==> src/rtl/mem_lsu_pkg.sv <==
// Shared types for the MEM stage: memory op codes, FSM states and op-class helpers.
package mem_lsu_pkg;

  typedef enum logic [3:0] {
    MEMOP_NONE = 4'd0,
    MEMOP_LB   = 4'd1,
    MEMOP_LBU  = 4'd2,
    MEMOP_LH   = 4'd3,
    MEMOP_LHU  = 4'd4,
    MEMOP_LW   = 4'd5,
    MEMOP_SB   = 4'd6,
    MEMOP_SH   = 4'd7,
    MEMOP_SW   = 4'd8
  } memop_e;

  typedef enum logic [1:0] {
    ST_IDLE = 2'd0,
    ST_BUSY = 2'd1,
    ST_DONE = 2'd2
  } state_e;

  function automatic logic is_load(input logic [3:0] op);
    return (op >= 4'd1) && (op <= 4'd5);
  endfunction

  function automatic logic is_store(input logic [3:0] op);
    return (op >= 4'd6) && (op <= 4'd8);
  endfunction

endpackage

==> src/rtl/mem_lsu_align.sv <==
// Byte-lane steering: store byte enables/replicated data, load lane select and extension,
// and the misalignment check for the current op.
module mem_lsu_align
  import mem_lsu_pkg::*;
(
  input  logic [3:0]  memop,
  input  logic [1:0]  addr_lo,
  input  logic [31:0] sdata,
  input  logic [31:0] rdata,
  output logic [3:0]  be,
  output logic [31:0] wdata,
  output logic [31:0] ld_data,
  output logic        misaligned
);

  logic [7:0]  lane_b_s;
  logic [15:0] lane_h_s;

  // Lane selection and per-op steering/extension
  always_comb begin
    lane_b_s   = rdata[{addr_lo, 3'b000} +: 8];
    lane_h_s   = addr_lo[1] ? rdata[31:16] : rdata[15:0];
    be         = 4'b0000;
    wdata      = sdata;
    ld_data    = rdata;
    misaligned = 1'b0;
    case (memop)
      MEMOP_LB:  ld_data = {{24{lane_b_s[7]}}, lane_b_s};
      MEMOP_LBU: ld_data = {24'd0, lane_b_s};
      MEMOP_LH: begin
        ld_data    = {{16{lane_h_s[15]}}, lane_h_s};
        misaligned = addr_lo[0];
      end
      MEMOP_LHU: begin
        ld_data    = {16'd0, lane_h_s};
        misaligned = addr_lo[0];
      end
      MEMOP_LW:  misaligned = (addr_lo != 2'b00);
      MEMOP_SB: begin
        be    = 4'b0001 << addr_lo;
        wdata = {4{sdata[7:0]}};
      end
      MEMOP_SH: begin
        be         = addr_lo[1] ? 4'b1100 : 4'b0011;
        wdata      = {2{sdata[15:0]}};
        misaligned = addr_lo[0];
      end
      MEMOP_SW: begin
        be         = 4'b1111;
        misaligned = (addr_lo != 2'b00);
      end
      default: be = 4'b0000;
    endcase
  end

endmodule

==> src/rtl/mem_lsu.sv <==
// MEM pipeline stage: passes non-memory results through, runs loads/stores on a req/ack bus
// while stalling the pipeline, with a saturating timeout that aborts hung transfers.
module mem_lsu
  import mem_lsu_pkg::*;
#(
  parameter int unsigned BUS_TIMEOUT = 255
) (
  input  logic        clk,
  input  logic        rst,
  input  logic [4:0]  mem_wd,
  input  logic [31:0] mem_wdata,
  input  logic        mem_wreg,
  input  logic [3:0]  mem_memop,
  input  logic [31:0] mem_addr,
  input  logic [31:0] mem_sdata,
  output logic [4:0]  wb_wd,
  output logic [31:0] wb_wdata,
  output logic        wb_wreg,
  output logic        stall_req,
  output logic        exc_adel,
  output logic        exc_ades,
  output logic        bus_err,
  output logic        dbus_req,
  output logic        dbus_we,
  output logic [3:0]  dbus_be,
  output logic [31:0] dbus_addr,
  output logic [31:0] dbus_wdata,
  input  logic        dbus_ack,
  input  logic [31:0] dbus_rdata
);

  localparam logic [7:0] TO_LAST = 8'(BUS_TIMEOUT - 1);

  state_e      state_q, state_d;
  logic [7:0]  cnt_q, cnt_d;
  logic [31:0] buf_q, buf_d;
  logic        err_q, err_d;
  logic        req_q, req_d;
  logic        we_q, we_d;
  logic [3:0]  be_q, be_d;
  logic [31:0] addr_q, addr_d;
  logic [31:0] wdata_q, wdata_d;

  logic        ld_op_s, st_op_s, mem_op_s, mis_s;
  logic [3:0]  align_be_s;
  logic [31:0] align_wdata_s, ld_data_s;

  assign ld_op_s  = is_load(mem_memop);
  assign st_op_s  = is_store(mem_memop);
  assign mem_op_s = ld_op_s || st_op_s;

  // Load extension reads the captured bus word, so DONE sees stable data.
  mem_lsu_align u_align (
    .memop      (mem_memop),
    .addr_lo    (mem_addr[1:0]),
    .sdata      (mem_sdata),
    .rdata      (buf_q),
    .be         (align_be_s),
    .wdata      (align_wdata_s),
    .ld_data    (ld_data_s),
    .misaligned (mis_s)
  );

  // Transfer FSM, timeout counter, load buffer and bus request registers
  always_comb begin
    state_d = state_q;
    cnt_d   = cnt_q;
    buf_d   = buf_q;
    err_d   = 1'b0;
    req_d   = req_q;
    we_d    = we_q;
    be_d    = be_q;
    addr_d  = addr_q;
    wdata_d = wdata_q;
    case (state_q)
      ST_IDLE: begin
        if (mem_op_s && !mis_s) begin
          state_d = ST_BUSY;
          req_d   = 1'b1;
          cnt_d   = 8'd0;
          we_d    = st_op_s;
          be_d    = align_be_s;
          addr_d  = {mem_addr[31:2], 2'b00};
          wdata_d = align_wdata_s;
        end else begin
          state_d = ST_IDLE;
        end
      end
      ST_BUSY: begin
        if (dbus_ack) begin
          buf_d   = dbus_rdata;
          req_d   = 1'b0;
          state_d = ST_DONE;
        end else if (cnt_q == TO_LAST) begin
          req_d   = 1'b0;
          err_d   = 1'b1;
          state_d = ST_DONE;
        end else begin
          cnt_d = (cnt_q == 8'hFF) ? cnt_q : cnt_q + 8'd1;
        end
      end
      ST_DONE: state_d = ST_IDLE;
      default: state_d = ST_IDLE;
    endcase
  end

  // State registers with synchronous reset
  always_ff @(posedge clk) begin
    if (rst) begin
      state_q <= ST_IDLE;
      cnt_q   <= 8'd0;
      buf_q   <= 32'd0;
      err_q   <= 1'b0;
      req_q   <= 1'b0;
      we_q    <= 1'b0;
      be_q    <= 4'b0000;
      addr_q  <= 32'd0;
      wdata_q <= 32'd0;
    end else begin
      state_q <= state_d;
      cnt_q   <= cnt_d;
      buf_q   <= buf_d;
      err_q   <= err_d;
      req_q   <= req_d;
      we_q    <= we_d;
      be_q    <= be_d;
      addr_q  <= addr_d;
      wdata_q <= wdata_d;
    end
  end

  // Writeback, stall and exception outputs; forced low while in reset
  always_comb begin
    wb_wd     = 5'd0;
    wb_wdata  = 32'd0;
    wb_wreg   = 1'b0;
    stall_req = 1'b0;
    exc_adel  = 1'b0;
    exc_ades  = 1'b0;
    if (!rst) begin
      wb_wd    = mem_wd;
      wb_wdata = ld_op_s ? ld_data_s : mem_wdata;
      if (ld_op_s) begin
        wb_wreg = mem_wreg && !mis_s && (state_q == ST_DONE) && !err_q;
      end else if (st_op_s) begin
        wb_wreg = 1'b0;
      end else begin
        wb_wreg = mem_wreg;
      end
      stall_req = mem_op_s && !mis_s && (state_q != ST_DONE);
      exc_adel  = ld_op_s && mis_s;
      exc_ades  = st_op_s && mis_s;
    end else begin
      wb_wd = 5'd0;
    end
  end

  assign bus_err    = err_q;
  assign dbus_req   = req_q;
  assign dbus_we    = we_q;
  assign dbus_be    = be_q;
  assign dbus_addr  = addr_q;
  assign dbus_wdata = wdata_q;

endmodule

==> config.mk <==
export PLATFORM = ihp-sg13g2
export DESIGN_NAME = mem_lsu
export DESIGN_NICKNAME = d
export VERILOG_FILES = /design/src/rtl/mem_lsu_pkg.sv /design/src/rtl/mem_lsu_align.sv /design/src/rtl/mem_lsu.sv
export SDC_FILE = /design/constraint.sdc
export NUM_CORES = 1
export LEC_CHECK = 0
export ABC_AREA = 1
export BUFFER_PORTS_ARGS = -buffer_cell sg13g2_buf_2
export CAP_MARGIN = 5
export CORE_ASPECT_RATIO = 1.75
export CORE_MARGIN = 20
export CORE_UTILIZATION = 25
export CTS_CLUSTER_SIZE = 8
export DETAILED_ROUTE_END_ITERATION = 16
export GPL_TIMING_DRIVEN = 1
export PLACE_DENSITY_LB_ADDON = 0.1
export REMOVE_ABC_BUFFERS = 1
export SYNTH_ARGS = -nofsm -noshare
export SYNTH_HDL_FRONTEND = slang
export SYNTH_SLANG_ARGS = --single-unit
==> constraint.sdc <==
create_clock -name clk -period 3.8 [get_ports clk]
set_clock_uncertainty 0.05 [all_clocks]
set_input_delay 0.76 -clock clk [delete_from_list [all_inputs] [get_ports clk]]
set_output_delay 0.76 -clock clk [all_outputs]
set_load 0.01 [all_outputs]
==> flow_summary.html, run 1 <==
<table>
<tr><th>Metric</th><th>Value</th></tr>
<tr><th colspan="2">Clock network</th></tr>
<tr><td>Number of gates resized after CTS</td><td>0</td></tr>
<tr><td>Clk Tree Root Cell</td><td>sg13g2_buf_16</td></tr>
<tr><td>Clock transition at the register clock pins on the worst setup and hold paths after CTS</td><td>0.03 ns</td></tr>
<tr><td>H-Tree Level Count</td><td>4</td></tr>
<tr><td>Buffer levels on the longest clock path</td><td>2</td></tr>
<tr><td>Post-CTS setup buffer count</td><td>0</td></tr>
<tr><td>CTS Hold Buffers Added</td><td>0</td></tr>
<tr><td>Clock Latency Late Sink</td><td>between 0.2 and 0.25 ns</td></tr>
<tr><td>Clock tree from TritonCTS</td><td>built</td></tr>
<tr><td>Total clock buffers created by CTS</td><td>17</td></tr>
<tr><td>Num Clock Sinks</td><td>111</td></tr>
<tr><th colspan="2">Timing</th></tr>
<tr><td>Count of final max-slew check failures</td><td>0</td></tr>
<tr><td>Minimum clock period</td><td>2.85 ns</td></tr>
<tr><td>Sum of negative setup slack</td><td>0 ns</td></tr>
<tr><td>Crit share post-route</td><td>74.9%</td></tr>
<tr><td># setup viols final</td><td>0</td></tr>
<tr><td>WHS</td><td>0.233 ns</td></tr>
<tr><td>Max Clk Rate</td><td>between 300 and 400 MHz</td></tr>
<tr><td>Count of endpoints failing hold in the final timing report</td><td>0</td></tr>
<tr><td>Max-slew headroom at the worst pin</td><td>82.2%</td></tr>
<tr><td>Setup ws final</td><td>0.953 ns</td></tr>
<tr><td>RSZ-0062 raised after global routing</td><td>false</td></tr>
<tr><td>Transition time at the pin with the least slew margin</td><td>around 0.45 ns</td></tr>
<tr><td>Number of max-fanout violations in the final report</td><td>1</td></tr>
<tr><th colspan="2">Logic synthesis</th></tr>
<tr><td>Main combinational cell family by area after synthesis</td><td>compound AO/OA/AOI/OAI gates</td></tr>
<tr><td>Synth Warn #</td><td>1</td></tr>
<tr><td>Number of standard cells after synthesis</td><td>860</td></tr>
<tr><td>Compound-Gate Fraction of Synth Area</td><td>a little under a quarter</td></tr>
<tr><td>Share of cell area taken by muxes after synthesis</td><td>0.770%</td></tr>
<tr><td>Number of unique standard cell types used by synthesis</td><td>29</td></tr>
<tr><td>Simple logic cell fraction of the synthesized area</td><td>approximately 17%</td></tr>
<tr><td>Proportion of synthesized chip area in sequential cells</td><td>between 40% and 50%</td></tr>
<tr><td>Post-synthesis share of cell area spent on xor and xnor gates</td><td>0%</td></tr>
<tr><td>Synth Register Bits</td><td>111</td></tr>
<tr><td>Cell area after synthesis</td><td>11800 µm²</td></tr>
<tr><td>Syn avg cell area</td><td>13.7 µm²</td></tr>
<tr><th colspan="2">Global route</th></tr>
<tr><td>Global-route wire length before repair</td><td>50.3 mm</td></tr>
<tr><td>Vias in the first global route</td><td>about 7000</td></tr>
<tr><td>Leftover overflow at the end of global routing</td><td>0</td></tr>
<tr><td>GRT Resource Usage Total</td><td>a little under 7%</td></tr>
<tr><td>Antenna violations before repair</td><td>0</td></tr>
<tr><td>Maximum number of pins on one net before global-route repair</td><td>17</td></tr>
<tr><th colspan="2">Placement</th></tr>
<tr><td>Port-buffer cells</td><td>250</td></tr>
<tr><td>Post-place setup slack</td><td>around 0.94 ns</td></tr>
<tr><td>Gp weighted congestion</td><td>0.559</td></tr>
<tr><td>Half-perimeter wire length after placement</td><td>28.7 mm</td></tr>
<tr><th colspan="2">Floorplanning</th></tr>
<tr><td>Total die area</td><td>66800 µm²</td></tr>
<tr><td>Effective utilization at floorplan</td><td>about a quarter</td></tr>
<tr><td>Number of primary I/O pins</td><td>between 200 and 300</td></tr>
<tr><td>Vertical extent of the die</td><td>327 µm</td></tr>
<tr><td>Core footprint</td><td>46400 µm²</td></tr>
<tr><td>X dimension of the die</td><td>204 µm</td></tr>
<tr><td>Tap cell instance count</td><td>0</td></tr>
<tr><td>Site Rows</td><td>75</td></tr>
<tr><th colspan="2">Cells and area</th></tr>
<tr><td>Final Net Count</td><td>1401</td></tr>
<tr><td>Ratio of cells with drive above 1 in the final layout</td><td>23.4%</td></tr>
<tr><td>Area of the multi-input gates</td><td>between 4000 and 5000 µm²</td></tr>
<tr><td>Sequential Area</td><td>5440 µm²</td></tr>
<tr><td>Count of antenna diodes in the layout</td><td>0</td></tr>
<tr><td>Layout overhead on the synthesized area</td><td>31.8%</td></tr>
<tr><td>Fill cell total of the finished layout</td><td>around 3300</td></tr>
<tr><th colspan="2">Drt</th></tr>
<tr><td>Number of nets with antenna violations after detailed routing</td><td>0</td></tr>
<tr><td>Number of vias per cell after detailed routing</td><td>~5.2</td></tr>
<tr><td>DRC errors left</td><td>0</td></tr>
<tr><td>Total length of routed wires</td><td>34.3 mm</td></tr>
<tr><td>Total number of vias</td><td>6591</td></tr>
<tr><td>Number of optimization iterations in the first detailed-route pass</td><td>4</td></tr>
<tr><td>Final routed wire length divided by cell count</td><td>about 27 µm</td></tr>
<tr><td>Number of violations reported at the end of detailed-routing iteration 0</td><td>282</td></tr>
<tr><th colspan="2">Worst setup path</th></tr>
<tr><td>Critical Path Max Stage Delay</td><td>0.18 ns</td></tr>
<tr><td>Slowest cell on the critical path</td><td>sg13g2_buf_1</td></tr>
<tr><td>CP required</td><td>2.99 ns</td></tr>
<tr><td>Endpoint kind of the worst setup timing path</td><td>primary output</td></tr>
<tr><td>Crit Path Category</td><td>in2out</td></tr>
<tr><td>CP delay by family, top</td><td>buffers and inverters</td></tr>
<tr><td>Worst Path Arrival</td><td>2.04 ns</td></tr>
<tr><td>Number of buffer and inverter stages on the critical path</td><td>6</td></tr>
<tr><td>Chain of cells forming the critical path</td><td>buf_2 &gt; nor2_2 &gt; nor2_2 &gt; nor2_2 &gt; buf_1 &gt; inv_2 &gt; buf_1 &gt; buf_1 &gt; o21ai_1 &gt; nor2_1 &gt; buf_2</td></tr>
<tr><td>Nature of the critical path startpoint</td><td>primary input</td></tr>
<tr><td>Largest fanout on the critical path</td><td>8</td></tr>
<tr><td>Setup slack on the worst flop-to-flop path</td><td>2.17 ns</td></tr>
<tr><th colspan="2">Power and ir drop</th></tr>
<tr><td>Overall Power</td><td>3.23 mW</td></tr>
<tr><td>Total power density per cell area</td><td>208 nW/µm²</td></tr>
<tr><td>Peak VDD IR</td><td>0.00257 V</td></tr>
<tr><td>Reported leakage power</td><td>around 2000 nW</td></tr>
<tr><th colspan="2">Flow run</th></tr>
<tr><td># Max-Cap Violations</td><td>0</td></tr>
<tr><th colspan="2">Min path</th></tr>
<tr><td>Tightest Hold Check Type</td><td>reg2reg</td></tr>
<tr><th colspan="2">Status</th></tr>
<tr><td>Status</td><td>finished with violations</td></tr>
<tr><td>Failing checks</td><td>max-fanout violations</td></tr>
</table>
-- report_power, final --
group | internal, mW | switching (mW)
Clock | 0.647 | 0.354
Sequential | 1.72 | 0.0406
Combinational | 0.187 | 0.271
Total | 2.56 | 0.666
-- cell type report --
type	instances	area share (%)
Sequential cell	111	35.0
Inverter	130	4.65
Clock buffer	17	4.96
Tie cell	113	5.28
Clock inverter	1	0.0350
Timing Repair Buffer	330	18.3
Multi-Input combinational cell	557	31.7
-- per-stage QoR --
step                instances  area [µm²]  utilization (%)
detailed placement       1241       14800             31.8
finish                   1259       15500             33.5
global placement         1241       14800             31.8
floorplan                 911       11900                -
CTS                      1259       15500             33.5
global route             1259       15500             33.5
-- worst paths after layout --
kind | endpoint | cells after the start | from
worst max-delay path | wb_wdata[29] | 11 | mem_memop[1]
worst min-delay path | dbus_addr[16]$_SDFFE_PP0P_ | 2 | dbus_addr[16]$_SDFFE_PP0P_
worst max register to register | buf_q[16]$_SDFFE_PP0P_ | 8 | state_q[0]$_SDFFE_PP0P_
worst min register to register | dbus_addr[16]$_SDFFE_PP0P_ | 2 | dbus_addr[16]$_SDFFE_PP0P_
-- tightest hold or removal path, cell delays in order (launching register included) --
cell,delay (ns)
sg13g2_dfrbpq_1,0.17
sg13g2_inv_1,0.03
sg13g2_a21oi_1,0.05
-- synth_stat cells, drive strengths merged --
| library cell | n | area, µm² |
|---|---|---|
| tielo | 1 | 7.26 |
| nand3 | 19 | 172 |
| buf | 60 | 684 |
| inv | 130 | 722 |
| dfrbpq | 111 | 5440 |
| nand2b | 5 | 56.2 |
| nor2 | 89 | 664 |
| and2 | 5 | 45.4 |
| o21ai | 136 | 1230 |
| nor4 | 3 | 43.5 |
| nor3 | 13 | 118 |
| mux2 | 5 | 90.7 |
| nor2b | 38 | 345 |
| tiehi | 1 | 7.26 |
| nand2 | 76 | 588 |
| nand4 | 2 | 21.8 |
| a21oi | 149 | 1360 |
| a221oi | 1 | 14.5 |
| a22oi | 16 | 174 |
-- layout by cell type, fill, tap and decap left out, drive strengths merged, types with 3 or more instances in the layout --
master,count
nor2,89
and2,5
nor3,13
tiehi,111
buf,347
nand2,76
nand3,19
o21ai,136
dfrbpq,111
inv,131
nor2b,38
a22oi,16
nor4,3
mux2,5
nand2b,5
a21oi,149
-- sequential cells by signal (all words and copies together), names as in the netlist --
name and cells:
dbus_be 4, state_q 2, bus_err 1, cnt_q 8, dbus_req 1, dbus_wdata 32, dbus_we 1, dbus_addr 30
buf_q 32
-- cells by family after synthesis --
kind of cell           after synthesis
AO/OA/AOI/OAI                      302
multiplexers                         5
AND/OR/NAND/NOR                    250
flip-flops                         111
other                                2
buffers and inverters              190
-- metal layers --
metal / global-route usage, % / wire length, µm
Metal3: 11.1 / 15800
Metal5: 0 / 5
Metal4: 0.125 / 530
Metal2: 16.8 / 18000
Power figures use the tool's default switching activity.
==> inputs of run 2 (changes only) <==
- clock period: 3.8 -> 2.3 ns (I/O delays scaled with it)
==> flow_summary.html, run 2 (synthesis results as in run 1) <==
<table>
<tr><th>Metric</th><th>Value</th></tr>
<tr><th colspan="2">Floorplanning</th></tr>
<tr><td>Number of primary I/O pins</td><td>253</td></tr>
<tr><td>Vertical extent of the die</td><td>327 µm</td></tr>
<tr><td>Effective utilization at floorplan</td><td>about a quarter</td></tr>
<tr><td>X dimension of the die</td><td>204 µm</td></tr>
<tr><td>Site Rows</td><td>75</td></tr>
<tr><td>Core footprint</td><td>~46000 µm²</td></tr>
<tr><td>Total die area</td><td>around 67000 µm²</td></tr>
<tr><td>Tap cell instance count</td><td>0</td></tr>
<tr><th colspan="2">Global route</th></tr>
<tr><td>Leftover overflow at the end of global routing</td><td>0</td></tr>
<tr><td>GRT Resource Usage Total</td><td>6.82%</td></tr>
<tr><td>Maximum number of pins on one net before global-route repair</td><td>17</td></tr>
<tr><td>Global-route wire length before repair</td><td>49.8 mm</td></tr>
<tr><td>Vias in the first global route</td><td>a little under 7000</td></tr>
<tr><td>Antenna violations before repair</td><td>0</td></tr>
<tr><th colspan="2">Placement</th></tr>
<tr><td>Total placed cells including tap cells</td><td>approximately 1300</td></tr>
<tr><td>Gp weighted congestion</td><td>0.556</td></tr>
<tr><td>Port-buffer cells</td><td>250</td></tr>
<tr><td>Half-perimeter wire length after placement</td><td>28.9 mm</td></tr>
<tr><td>Post-DP Area</td><td>14900 µm²</td></tr>
<tr><th colspan="2">Power and ir drop</th></tr>
<tr><td>Reported leakage power</td><td>1960 nW</td></tr>
<tr><td>Peak VDD IR</td><td>between 0.015 and 0.02 V</td></tr>
<tr><td>Sequential power share</td><td>54.7%</td></tr>
<tr><td>Internal power consumption</td><td>4.24 mW</td></tr>
<tr><td>Switch Pwr</td><td>around 1.1 mW</td></tr>
<tr><td>Total power density per cell area</td><td>340 nW/µm²</td></tr>
<tr><td>Portion of total power attributed to combinational logic</td><td>14.4%</td></tr>
<tr><td>Share of total power consumed by net switching</td><td>20.6%</td></tr>
<tr><td>Part of the power in the clock network</td><td>between 30% and 40%</td></tr>
<tr><th colspan="2">Drt</th></tr>
<tr><td>Number of violations reported at the end of detailed-routing iteration 0</td><td>approximately 270</td></tr>
<tr><td>Total number of vias</td><td>6523</td></tr>
<tr><td>Final routed wire length divided by cell count</td><td>~27 µm</td></tr>
<tr><td>Number of optimization iterations in the first detailed-route pass</td><td>4</td></tr>
<tr><td>Total length of routed wires</td><td>about 34 mm</td></tr>
<tr><td>DRC errors left</td><td>0</td></tr>
<tr><td>Number of vias per cell after detailed routing</td><td>between 5 and 6</td></tr>
<tr><td>Number of nets with antenna violations after detailed routing</td><td>0</td></tr>
<tr><th colspan="2">Worst setup path</th></tr>
<tr><td>Endpoint kind of the worst setup timing path</td><td>primary output</td></tr>
<tr><td>Nature of the critical path startpoint</td><td>primary input</td></tr>
<tr><td>Crit Path Category</td><td>in2out</td></tr>
<tr><td>CP required</td><td>1.79 ns</td></tr>
<tr><td>Worst Path Arrival</td><td>1.58 ns</td></tr>
<tr><td>Largest fanout on the critical path</td><td>8</td></tr>
<tr><th colspan="2">Flow run</th></tr>
<tr><td># Max-Cap Violations</td><td>0</td></tr>
<tr><th colspan="2">Timing</th></tr>
<tr><td>Transition time at the pin with the least slew margin</td><td>between 0.4 and 0.5 ns</td></tr>
<tr><td>Max Clk Rate</td><td>479 MHz</td></tr>
<tr><td>Crit share post-route</td><td>90.8%</td></tr>
<tr><td>Minimum clock period</td><td>2.09 ns</td></tr>
<tr><td>Number of max-fanout violations in the final report</td><td>1</td></tr>
<tr><td>Max-slew headroom at the worst pin</td><td>84.0%</td></tr>
<tr><td>Count of final max-slew check failures</td><td>0</td></tr>
<tr><td>Count of endpoints failing hold in the final timing report</td><td>0</td></tr>
<tr><td># setup viols final</td><td>0</td></tr>
<tr><td>Sum of negative setup slack</td><td>0 ns</td></tr>
<tr><td>RSZ-0062 raised after global routing</td><td>false</td></tr>
<tr><th colspan="2">Clock network</th></tr>
<tr><td>Clk Tree Root Cell</td><td>sg13g2_buf_16</td></tr>
<tr><td>Num Clock Sinks</td><td>roughly 110</td></tr>
<tr><td>H-Tree Level Count</td><td>4</td></tr>
<tr><td>Clock transition at the register clock pins on the worst setup and hold paths after CTS</td><td>0.03 ns</td></tr>
<tr><td>Clock Latency Late Sink</td><td>0.22 ns</td></tr>
<tr><td>Buffer levels on the longest clock path</td><td>2</td></tr>
<tr><td>Post-CTS setup buffer count</td><td>0</td></tr>
<tr><td>Total clock buffers created by CTS</td><td>17</td></tr>
<tr><td>Clock tree from TritonCTS</td><td>built</td></tr>
<tr><td>Number of gates resized after CTS</td><td>0</td></tr>
<tr><td>CTS Hold Buffers Added</td><td>0</td></tr>
<tr><th colspan="2">Cells and area</th></tr>
<tr><td>Most frequent cells in the layout</td><td>sg13g2_buf_2 (254), sg13g2_a21oi_1 (147), sg13g2_o21ai_1 (136)</td></tr>
<tr><td>Count of antenna diodes in the layout</td><td>0</td></tr>
<tr><td>Final standard cell area without fillers</td><td>15700 µm²</td></tr>
<tr><td>Fill cell total of the finished layout</td><td>3233</td></tr>
<tr><td>Layout overhead on the synthesized area</td><td>33.0%</td></tr>
<tr><td>Ratio of cells with drive above 1 in the final layout</td><td>23.5%</td></tr>
<tr><td>Final Net Count</td><td>roughly 1400</td></tr>
<tr><td>Count of non-filler cells in the finished layout</td><td>1275</td></tr>
<tr><td>Leading cell type in the layout, fill and taps excluded</td><td>sg13g2_buf_2</td></tr>
<tr><th colspan="2">Status</th></tr>
<tr><td>Failing checks</td><td>max-fanout violations</td></tr>
<tr><td>Status</td><td>finished with violations</td></tr>
<tr><th colspan="2">Min path</th></tr>
<tr><td>Tightest Hold Check Type</td><td>reg2reg</td></tr>
</table>
## run 2: cell types whose count changed in the layout (fill, tap and decap cells not counted)
cell / before / now
sg13g2_buf_1: 79 / 90
sg13g2_buf_2: 251 / 254
sg13g2_buf_4: 0 / 1
sg13g2_buf_8: 0 / 1
## run 2: worst max-delay path: stages
cell and delay (ns):
sg13g2_buf_2 0.10, sg13g2_inv_1 0.09, sg13g2_nor2_1 0.09, sg13g2_nand2_1 0.06, sg13g2_nand3_1 0.07, sg13g2_nand4_1 0.19, sg13g2_nand2_2 0.12, sg13g2_buf_1 0.17
sg13g2_nor2b_1 0.07, sg13g2_nor2_1 0.06, sg13g2_buf_2 0.09
## run 2: layout make-up
type,count,area (µm²),share of cell area [%]
Inverter,130,722,4.60
Clock buffer,17,771,4.92
Clock inverter,1,5.44,0.0347
Multi-Input combinational cell,557,4930,31.4
Tie cell,113,820,5.23
Sequential cell,111,5440,34.7
Timing Repair Buffer,346,3000,19.1
## run 2: through the flow
step           worst slack (ns)  total power [mW]  hold slack (ns)  utilization (%)
6_report                  0.210              5.33            0.232             33.8
4_1_cts                   0.185              5.41            0.237             33.8
3_3_place_gp              0.172              3.72            0.225             32.1
2_1_floorplan             -3.21              3.34            0.225                -
3_5_place_dp              0.193              3.72            0.228             32.1
5_1_grt                  0.0316              5.58            0.251             33.8
## run 2: final timing paths
check	end	cells after the start	slack (ns)	startpoint
max	wb_wdata[9]	11	0.21	mem_addr[0]
min	dbus_wdata[8]$_SDFFE_PP0P_	2	0.23	dbus_wdata[8]$_SDFFE_PP0P_
max reg2reg	buf_q[20]$_SDFFE_PP0P_	10	0.83	state_q[0]$_SDFFE_PP0P_
min reg2reg	dbus_wdata[8]$_SDFFE_PP0P_	2	0.23	dbus_wdata[8]$_SDFFE_PP0P_
## run 2: power groups by stage
stage / clock (mW) / sequential [mW] / combinational (mW)
2_1_floorplan: 0 / 2.95 / 0.397
3_3_place_gp: 0 / 2.94 / 0.785
3_5_place_dp: 0 / 2.94 / 0.784
4_1_cts: 1.71 / 2.92 / 0.787
5_1_grt: 1.77 / 2.93 / 0.876
6_report: 1.65 / 2.92 / 0.770
## run 2: routing by layer
metal / vias up / wire length (µm) / track usage, %
Metal5: - / 0 / 0
Metal4: 0 / 369 / 0
Metal3: 58 / 15600 / 10.9
Metal2: 2848 / 18300 / 17.0
Metal1: 3617 / - / -
